===== src/rtl/evo_pwm_bank_pkg.sv =====
// Shared types, CSR register offsets and pulse-width helpers for the evo_pwm_bank servo/PWM bank.
// Optional pin-readback fault detection is enabled with EVO_PWM_BANK_FAULT_EN.
package evo_pwm_bank_pkg;

    typedef logic [11:0] pw_t;

    localparam logic [2:0] REG_SEL    = 3'd0;
    localparam logic [2:0] REG_TARGET = 3'd1;
    localparam logic [2:0] REG_STEP   = 3'd2;
    localparam logic [2:0] REG_CTRL   = 3'd3;
    localparam logic [2:0] REG_CUR    = 3'd4;
    localparam logic [2:0] REG_FRAME  = 3'd5;

    localparam pw_t MIN_US   = 12'd500;
    localparam pw_t MAX_US   = 12'd2500;
    localparam pw_t RESET_US = 12'd1500;

    function automatic pw_t clamp_pw(input logic [31:0] v);
        pw_t r;
        if (v < 32'(MIN_US)) begin
            r = MIN_US;
        end else if (v > 32'(MAX_US)) begin
            r = MAX_US;
        end else begin
            r = v[11:0];
        end
        return r;
    endfunction

    // One frame of slew: move cur toward tgt by at most step; step 0 jumps.
    function automatic pw_t ramp_pw(input pw_t cur, input pw_t tgt, input pw_t step);
        pw_t diff;
        pw_t r;
        diff = (tgt >= cur) ? (tgt - cur) : (cur - tgt);
        if (step == '0 || diff <= step) begin
            r = tgt;
        end else if (tgt > cur) begin
            r = cur + step;
        end else begin
            r = cur - step;
        end
        return r;
    endfunction

endpackage


===== src/rtl/evo_pwm_bank_ch.sv =====
// One PWM channel: TARGET/STEP/EN registers, frame-synchronous ramp, pulse compare.
// With EVO_PWM_BANK_FAULT_EN defined, pin readback mismatches latch a sticky FAULT.
module evo_pwm_bank_ch
    import evo_pwm_bank_pkg::*;
(
    input  logic        clk,
    input  logic        rst,
    input  logic        en1mhz_i,
    input  logic        frame_start_i,
    input  logic [15:0] frame_cnt_i,
    input  logic        wr_target_i,
    input  logic        wr_step_i,
    input  logic        wr_ctrl_i,
    input  logic [31:0] wdata_i,
    input  logic        pin_i,
    output logic [11:0] target_o,
    output logic [11:0] step_o,
    output logic [11:0] cur_o,
    output logic        en_o,
    output logic        busy_o,
    output logic        fault_o,
    output logic        en_act_o,
    output logic        out_o
);

    pw_t  target_q, target_d;
    pw_t  step_q, step_d;
    pw_t  cur_q, cur_d;
    logic en_q, en_d;
    logic en_act_q, en_act_d;
    logic out_q, out_d;
    logic fault_w;
    logic kill_w;

`ifdef EVO_PWM_BANK_FAULT_EN
    logic [1:0] sync_q;
    logic [1:0] hist_q;
    logic [1:0] mm_cnt_q;
    logic       fault_q;

    // hist_q[1] is the level driven two en1mhz ticks ago, compared to the synced pin.
    always_ff @(posedge clk or posedge rst) begin
        if (rst) begin
            sync_q   <= '0;
            hist_q   <= '0;
            mm_cnt_q <= '0;
            fault_q  <= 1'b0;
        end else begin
            sync_q <= {sync_q[0], pin_i};
            if (en1mhz_i) begin
                hist_q <= {hist_q[0], out_q};
                if (en_act_q && (sync_q[1] != hist_q[1])) begin
                    mm_cnt_q <= (mm_cnt_q == 2'd3) ? 2'd3 : mm_cnt_q + 2'd1;
                end else begin
                    mm_cnt_q <= '0;
                end
            end
            if (mm_cnt_q == 2'd3) begin
                fault_q  <= 1'b1;
                mm_cnt_q <= '0;
            end else if (wr_ctrl_i && wdata_i[2]) begin
                fault_q <= 1'b0;
            end
        end
    end

    assign fault_w = fault_q;
    assign kill_w  = (mm_cnt_q == 2'd3);
`else
    logic unused_fault_inputs;
    assign unused_fault_inputs = pin_i ^ en1mhz_i;
    assign fault_w = 1'b0;
    assign kill_w  = 1'b0;
`endif

    always_comb begin
        target_d = target_q;
        step_d   = step_q;
        en_d     = en_q;
        cur_d    = cur_q;
        en_act_d = en_act_q;
        if (wr_target_i) begin
            target_d = clamp_pw(wdata_i);
        end
        if (wr_step_i) begin
            step_d = wdata_i[11:0];
        end
        if (wr_ctrl_i) begin
            en_d = wdata_i[0];
        end
        if (frame_start_i) begin
            en_act_d = en_q & ~fault_w & ~kill_w;
            cur_d    = ramp_pw(cur_q, target_q, step_q);
        end else if (kill_w) begin
            en_act_d = 1'b0;
        end
        out_d = en_act_q & (frame_cnt_i < {4'b0, cur_q});
    end

    always_ff @(posedge clk or posedge rst) begin
        if (rst) begin
            target_q <= RESET_US;
            step_q   <= '0;
            cur_q    <= RESET_US;
            en_q     <= 1'b0;
            en_act_q <= 1'b0;
            out_q    <= 1'b0;
        end else begin
            target_q <= target_d;
            step_q   <= step_d;
            cur_q    <= cur_d;
            en_q     <= en_d;
            en_act_q <= en_act_d;
            out_q    <= out_d;
        end
    end

    assign target_o = target_q;
    assign step_o   = step_q;
    assign cur_o    = cur_q;
    assign en_o     = en_q;
    assign busy_o   = (cur_q != target_q);
    assign fault_o  = fault_w;
    assign en_act_o = en_act_q;
    assign out_o    = out_q & en_act_q;

endmodule


===== src/rtl/evo_pwm_bank.sv =====
// Multi-channel servo/PWM bank: Avalon-MM CSR decode, channel select, frame counter, readback.
// Define EVO_PWM_BANK_FAULT_EN to enable per-channel pin readback fault detection.
module evo_pwm_bank
    import evo_pwm_bank_pkg::*;
#(
    parameter int unsigned            NUM_CH     = 16,
    parameter int unsigned            CSR_AWIDTH = 6,
    parameter int unsigned            CSR_DWIDTH = 32,
    parameter logic [CSR_AWIDTH-1:0]  BASE_ADDR  = CSR_AWIDTH'('h20),
    parameter int unsigned            FRAME_US   = 20000
) (
    input  logic                  clk,
    input  logic                  reset,
    input  logic                  en1mhz,
    output logic [NUM_CH-1:0]     pmux_dir_o,
    output logic [NUM_CH-1:0]     pmux_out_o,
    output logic [NUM_CH-1:0]     pmux_en_o,
    input  logic [NUM_CH-1:0]     pmux_in_i,
    input  logic [CSR_AWIDTH-1:0] avs_csr_address,
    input  logic                  avs_csr_read,
    input  logic                  avs_csr_write,
    input  logic [CSR_DWIDTH-1:0] avs_csr_writedata,
    output logic [CSR_DWIDTH-1:0] avs_csr_readdata,
    output logic                  avs_csr_readdatavalid,
    output logic                  avs_csr_waitrequest
);

    localparam logic [15:0] FRAME_LAST = 16'(FRAME_US - 1);

    logic [CSR_AWIDTH-1:0] off;
    logic                  hit;
    logic [2:0]            reg_idx;
    logic [31:0]           wdata32;
    logic                  sel_valid;

    logic [4:0]  sel_q, sel_d;
    logic [15:0] frame_cnt_q, frame_cnt_d;
    logic [15:0] frame_num_q, frame_num_d;
    logic        frame_start;

    logic [CSR_DWIDTH-1:0] rdata_q;
    logic                  rvalid_q;
    logic [31:0]           rd_word;

    logic [11:0] ch_target [NUM_CH];
    logic [11:0] ch_step   [NUM_CH];
    logic [11:0] ch_cur    [NUM_CH];
    logic [NUM_CH-1:0] ch_en, ch_busy, ch_fault, ch_en_act, ch_out;

    pw_t  sel_target, sel_step, sel_cur;
    logic sel_en, sel_busy, sel_fault;

    // Address wraps below BASE_ADDR to a large offset, so one compare covers the window.
    assign off       = avs_csr_address - BASE_ADDR;
    assign hit       = (off < CSR_AWIDTH'(6));
    assign reg_idx   = off[2:0];
    assign wdata32   = 32'(avs_csr_writedata);
    assign sel_valid = (32'(sel_q) < NUM_CH);

    always_comb begin
        sel_d = sel_q;
        if (avs_csr_write && hit && reg_idx == REG_SEL) begin
            sel_d = wdata32[4:0];
        end
        frame_start = en1mhz && (frame_cnt_q == FRAME_LAST);
        frame_cnt_d = frame_cnt_q;
        frame_num_d = frame_num_q;
        if (en1mhz) begin
            if (frame_start) begin
                frame_cnt_d = '0;
                frame_num_d = frame_num_q + 16'd1;
            end else begin
                frame_cnt_d = frame_cnt_q + 16'd1;
            end
        end
    end

    for (genvar g = 0; g < NUM_CH; g++) begin : g_ch
        logic wr_me;
        assign wr_me = avs_csr_write && hit && sel_valid && (sel_q == 5'(g));

        evo_pwm_bank_ch u_ch (
            .clk           (clk),
            .rst           (reset),
            .en1mhz_i      (en1mhz),
            .frame_start_i (frame_start),
            .frame_cnt_i   (frame_cnt_q),
            .wr_target_i   (wr_me && reg_idx == REG_TARGET),
            .wr_step_i     (wr_me && reg_idx == REG_STEP),
            .wr_ctrl_i     (wr_me && reg_idx == REG_CTRL),
            .wdata_i       (wdata32),
            .pin_i         (pmux_in_i[g]),
            .target_o      (ch_target[g]),
            .step_o        (ch_step[g]),
            .cur_o         (ch_cur[g]),
            .en_o          (ch_en[g]),
            .busy_o        (ch_busy[g]),
            .fault_o       (ch_fault[g]),
            .en_act_o      (ch_en_act[g]),
            .out_o         (ch_out[g])
        );
    end

    always_comb begin
        sel_target = '0;
        sel_step   = '0;
        sel_cur    = '0;
        sel_en     = 1'b0;
        sel_busy   = 1'b0;
        sel_fault  = 1'b0;
        for (int unsigned i = 0; i < NUM_CH; i++) begin
            if (sel_valid && sel_q == 5'(i)) begin
                sel_target = ch_target[i];
                sel_step   = ch_step[i];
                sel_cur    = ch_cur[i];
                sel_en     = ch_en[i];
                sel_busy   = ch_busy[i];
                sel_fault  = ch_fault[i];
            end
        end
        rd_word = '0;
        case (reg_idx)
            REG_SEL:    rd_word[4:0]  = sel_q;
            REG_TARGET: rd_word[11:0] = sel_target;
            REG_STEP:   rd_word[11:0] = sel_step;
            REG_CTRL:   rd_word[2:0]  = {sel_fault, sel_busy, sel_en};
            REG_CUR:    rd_word[11:0] = sel_cur;
            REG_FRAME:  rd_word       = {frame_num_q, frame_cnt_q};
            default:    rd_word       = '0;
        endcase
    end

    always_ff @(posedge clk or posedge reset) begin
        if (reset) begin
            sel_q       <= '0;
            frame_cnt_q <= '0;
            frame_num_q <= '0;
            rdata_q     <= '0;
            rvalid_q    <= 1'b0;
        end else begin
            sel_q       <= sel_d;
            frame_cnt_q <= frame_cnt_d;
            frame_num_q <= frame_num_d;
            rvalid_q    <= avs_csr_read && hit;
            rdata_q     <= (avs_csr_read && hit) ? CSR_DWIDTH'(rd_word) : '0;
        end
    end

    assign pmux_en_o             = ch_en_act;
    assign pmux_dir_o            = ch_en_act;
    assign pmux_out_o            = ch_out;
    assign avs_csr_readdata      = rdata_q;
    assign avs_csr_readdatavalid = rvalid_q;
    assign avs_csr_waitrequest   = 1'b0;

endmodule


===== config.mk =====
export PLATFORM = ihp-sg13g2
export DESIGN_NAME = evo_pwm_bank
export DESIGN_NICKNAME = d
export VERILOG_FILES = /design/src/rtl/evo_pwm_bank_pkg.sv /design/src/rtl/evo_pwm_bank_ch.sv /design/src/rtl/evo_pwm_bank.sv
export SDC_FILE = /design/constraint.sdc
export NUM_CORES = 2
export LEC_CHECK = 0
export BUFFER_PORTS_ARGS = -buffer_cell sg13g2_buf_2
export CORE_MARGIN = 30
export CORE_UTILIZATION = 40
export CTS_CLUSTER_DIAMETER = 150
export DETAILED_ROUTE_END_ITERATION = 12
export PLACE_DENSITY_LB_ADDON = 0.05
export SYNTH_ARGS = -nofsm -noshare
export SYNTH_HDL_FRONTEND = slang
export SYNTH_SLANG_ARGS = --single-unit

===== constraint.sdc =====
create_clock -name clk -period 11.04 [get_ports clk]
set_input_delay 0 -clock clk [delete_from_list [all_inputs] [get_ports clk]]
set_output_delay 0 -clock clk [all_outputs]
set_load 0.01 [all_outputs]

==> summary.txt <==
Finish
  – Sequential cell area: 34,000 um^2
  – Total Nets Final: ~11,000
  – Fill count: approximately 23,000
  – Area grow syn2layout: -2.168%
  – Area taken by multi-input logic gates: between 80,000 and 90,000 um^2
  – Fraction of final layout cells sized beyond drive strength 1: 0.03049
  – Cell Count, Final, Fillers Out: 11,090
  – Final Cell Area: around 140,000 um^2

Worst setup path
  – R2R depth: 22
  – CP Capture Type: flop
  – Critical R2R Capture: g_ch[14].u_ch.cur_o[4]
  – Data arrival time of the critical path: a little over 5 ns
  – Internal reg-to-reg setup slack: a little over 6 ns
  – Largest fanout on the critical path: 8
  – Data required time at the worst endpoint: 11.28 ns
  – Worst path most repeated cell: sg13g2_buf_1
  – Crit start category: flop
  – Delay of the slowest cell on the worst path: about 0.46 ns
  – Ordered list of cells on the worst path: buf_1 > nand2b_1 > a21oi_1 > a21o_1 > a221oi_1 > or3_1 > nand2_1 > buf_1 > mux2_1 > a21oi_1 > nor2_1 > nand4_1 > nand4_1 > nand4_1 > nor4_1 > nor4_1 > nor3_1 > buf_1 > buf_1 > nand3b_1 > o21ai_1 > a22oi_1
  – Crit Path Class: flop to flop
  – Startpoint of the worst register-to-register path: g_ch[14].u_ch.cur_o[1]
  – Crit-path slowest cell: sg13g2_nor3_1

Place
  – Post-DP HPWL: about 450,000 um
  – Worst slack after detailed placement: just over 6 ns
  – Dpl cells: 10,940
  – Placement-stage cell area: 131,700 um^2
  – Routability-driven placement congestion ratio: 0.6781
  – Number of buffers added on ports: between 100 and 150

Floorplanning
  – Initial cell density of the core: 0.4023
  – Core area: between 300,000 and 400,000 um^2
  – DIE AREA: around 430,000 um^2
  – Row count: approximately 160
  – Chip Height: about 650 um
  – Number of tap instances: 0
  – I/O pin count: ~140
  – Die X: about 650 um

Clock network
  – Clock tree from TritonCTS: done
  – Maximum clock path buffer count: 3
  – Clock input transition at the sequential cells of the worst setup and hold paths: 0.03 ns
  – Setup Fix Bufs, Post-CTS: 0
  – CTS sink cnt: roughly 690
  – Maximum level of the CTS H-tree: 4
  – Number of buffers added to fix hold violations after cts: 19
  – Worst-Skew Late Latency: roughly 0.40 ns
  – Resize count post-CTS: 0
  – Root buffer selected by CTS: sg13g2_buf_16
  – Cts bufs inserted: 106

Run
  – Maximum capacitance violations: 0

STA
  – Total negative slack for setup checks: 0 ns
  – Max Clk Rate: roughly 200 MHz
  – Worst-case hold slack: between 0.2 and 0.25 ns
  – Max-fanout violation count: 2
  – Number of hold-slack violations in the final timing report: 0
  – Setup violators final: 0
  – Final min period: about 4.9 ns
  – Final worst clock skew: 0.02154 ns
  – Final clock period utilization by the worst path: 0.4477
  – Number of pins with negative max-slew slack in the final report: 0
  – Worst max-slew margin expressed relative to the limit: 0.3263
  – Final Worst Setup Slack: between 6 and 7 ns
  – RSZ-0062 raised after global routing: no
  – Least-Margin Pin Slew: between 1.5 and 2 ns

Logic synthesis
  – Post-synth design cell area: approximately 140,000 um^2
  – Primary FF master, synth: sg13g2_dfrbpq_1
  – Number of register bits inferred by synthesis: 694
  – Fraction of post-synthesis cell area in the top cell type by area: 0.2422
  – Post-Syn Area per Cell: around 12 um^2
  – Cells after synthesis: roughly 12,000
  – Top cell type by total area after synthesis: sg13g2_dfrbpq_1
  – Synth top area cells: sg13g2_dfrbpq_1 24%, sg13g2_o21ai_1 8.1%, sg13g2_nand2_1 6.0%, sg13g2_buf_1 5.5%, sg13g2_a21oi_1 4.9%
  – Synthesized netlist net count: 11,690
  – Ys Warns: 1
  – Most frequent cells after synthesis: 1,251 x sg13g2_o21ai_1, 1,164 x sg13g2_nand2_1, 1,059 x sg13g2_buf_1
  – Count of different cell masters after synthesis: 39
  – Most repeated cell in the gate-level netlist after synthesis: sg13g2_o21ai_1
  – Portion of the post-synthesis area used by sequential elements: 0.2422

Route
  – Drt first pass iters: 7
  – DRC viols: 0
  – Total wire length: around 540,000 um
  – Post-route antenna net violation count: 0
  – Vias post-DR: 85,750
  – First-iteration detailed-routing DRC count: 8,389
  – Detailed-route wire length per cell: ~50 um
  – Average vias per placed instance: just under 8

Hold path
  – Worst hold stages: 3
  – Start point of the worst min-delay path: en1mhz
  – Worst min-delay path endpoint: frame_cnt_q[0]
  – Worst hold-check path type: input port to flop

Pwr
  – Leakage power of the design: between 10,000 and 15,000 nW
  – P per Cell Area: approximately 48 nW/um^2
  – Maximum vdd drop: roughly 3.5 mV

GRT
  – Maximum number of pins on one net before global-route repair: 17
  – Global-route wire length before repair: about 720,000 um
  – Via count of the first global-routing pass: around 79,000
  – GRT Util Overall: 0.1568
  – Gr ovfl total: 0
  – Initial antenna violation count: 5

Outcome
  – Result of the run: finished with violations
  – Violations in the final reports: fanout limit
critical path: cells and delay by family (launching register included):
| kind | cells | cell delay, ns |
|---|---|---|
| buf+inv | 4 | 1.01 |
| mux | 1 | 0.20 |
| simple gates | 11 | 2.36 |
| flops | 1 | 0.24 |
| compound gates | 6 | 0.99 |
sequential cells by signal (all words and copies together) (netlist names), 32 cells and up:
signal	count
g_ch.u_ch.cur_o	192
g_ch.u_ch.target_o	192
avs_csr_readdata	32
g_ch.u_ch.step_o	192
cells in the final DEF (no fill, tap or decap), drive strengths merged:
master,instances
dfrbpq,694
and4,49
xnor2,383
nand3b,80
or2,133
or3,63
a22oi,574
or4,47
nor2,953
nor3,364
nor4,192
nor2b,266
and2,227
mux2,305
xor2,243
tielo,1
a21oi,764
o21ai,1251
and3,66
nand2b,370
nand3,342
nand4,236
a21o,243
a221oi,298
inv,544
dlygate4sd3,23
nand2,1167
antennanp,3
buf,1206
through the flow:
| stage | power (mW) | util |
|---|---|---|
| finish | 6.602 | 0.3936 |
| global route | 6.692 | 0.3935 |
| CTS | 6.536 | 0.3933 |
| detailed placement | 4.147 | 0.3775 |
| global placement | 4.144 | 0.3775 |
| floorplan | 3.843 | - |
cells by family (layout without fill, tap and decap cells):
| logic type | Yosys count | after routing | synth area share |
|---|---|---|---|
| AOI/OAI and AO/OA | 3130 | 3130 | 0.2278 |
| xor gates and xnor gates | 626 | 626 | 0.06473 |
| buffers and inverters | 2324 | 1773 | 0.1409 |
| DFF | 694 | 694 | 0.2422 |
| muxes | 305 | 305 | 0.03942 |
| other | 1 | 4 | 0.00005170 |
| and+or+nand+nor | 4555 | 4555 | 0.2848 |
layout make-up:
cell class | instances | area share
inverter | 539 | 0.02168
antenna | 3 | 0.0001189
clock buffer | 115 | 0.03782
timing repair buffer | 1114 | 0.06201
multi-input combinational | 8616 | 0.6305
tie | 1 | 0.00005284
sequential | 694 | 0.2475
clock inverter | 5 | 0.0002510
power breakdown:
| group | internal, mW | switching [mW] | total, mW |
|---|---|---|---|
| Combinational | 0.208 | 0.574 | 0.784 |
| Clock | 1.51 | 0.918 | 2.44 |
| Sequential | 3.32 | 0.0582 | 3.38 |
| Total | 5.04 | 1.55 | 6.60 |
per-layer routing:
| layer | vias up | track usage | wire length (um) |
|---|---|---|---|
| Metal5 | - | 0.01109 | 12250 |
| Metal4 | 442 | 0.02352 | 51970 |
| Metal3 | 4821 | 0.2649 | 249000 |
| Metal2 | 41400 | 0.3345 | 226400 |
| Metal1 | 39090 | - | - |
how the worst max path moves through the flow:
stage | start | endpoint | slack [ns]
after floorplan | reset | avs_csr_readdata[0] | 4.99
after global placement | g_ch[14].u_ch.cur_o[1] | g_ch[14].u_ch.cur_o[4] | 6.29
after detailed placement | g_ch[14].u_ch.cur_o[1] | g_ch[14].u_ch.cur_o[6] | 6.22
after CTS | g_ch[14].u_ch.cur_o[1] | g_ch[14].u_ch.cur_o[6] | 6.18
after global routing | g_ch[14].u_ch.cur_o[2] | g_ch[14].u_ch.cur_o[6] | 5.66
final | g_ch[14].u_ch.cur_o[1] | g_ch[14].u_ch.cur_o[4] | 6.10
Power figures use the tool's default switching activity.
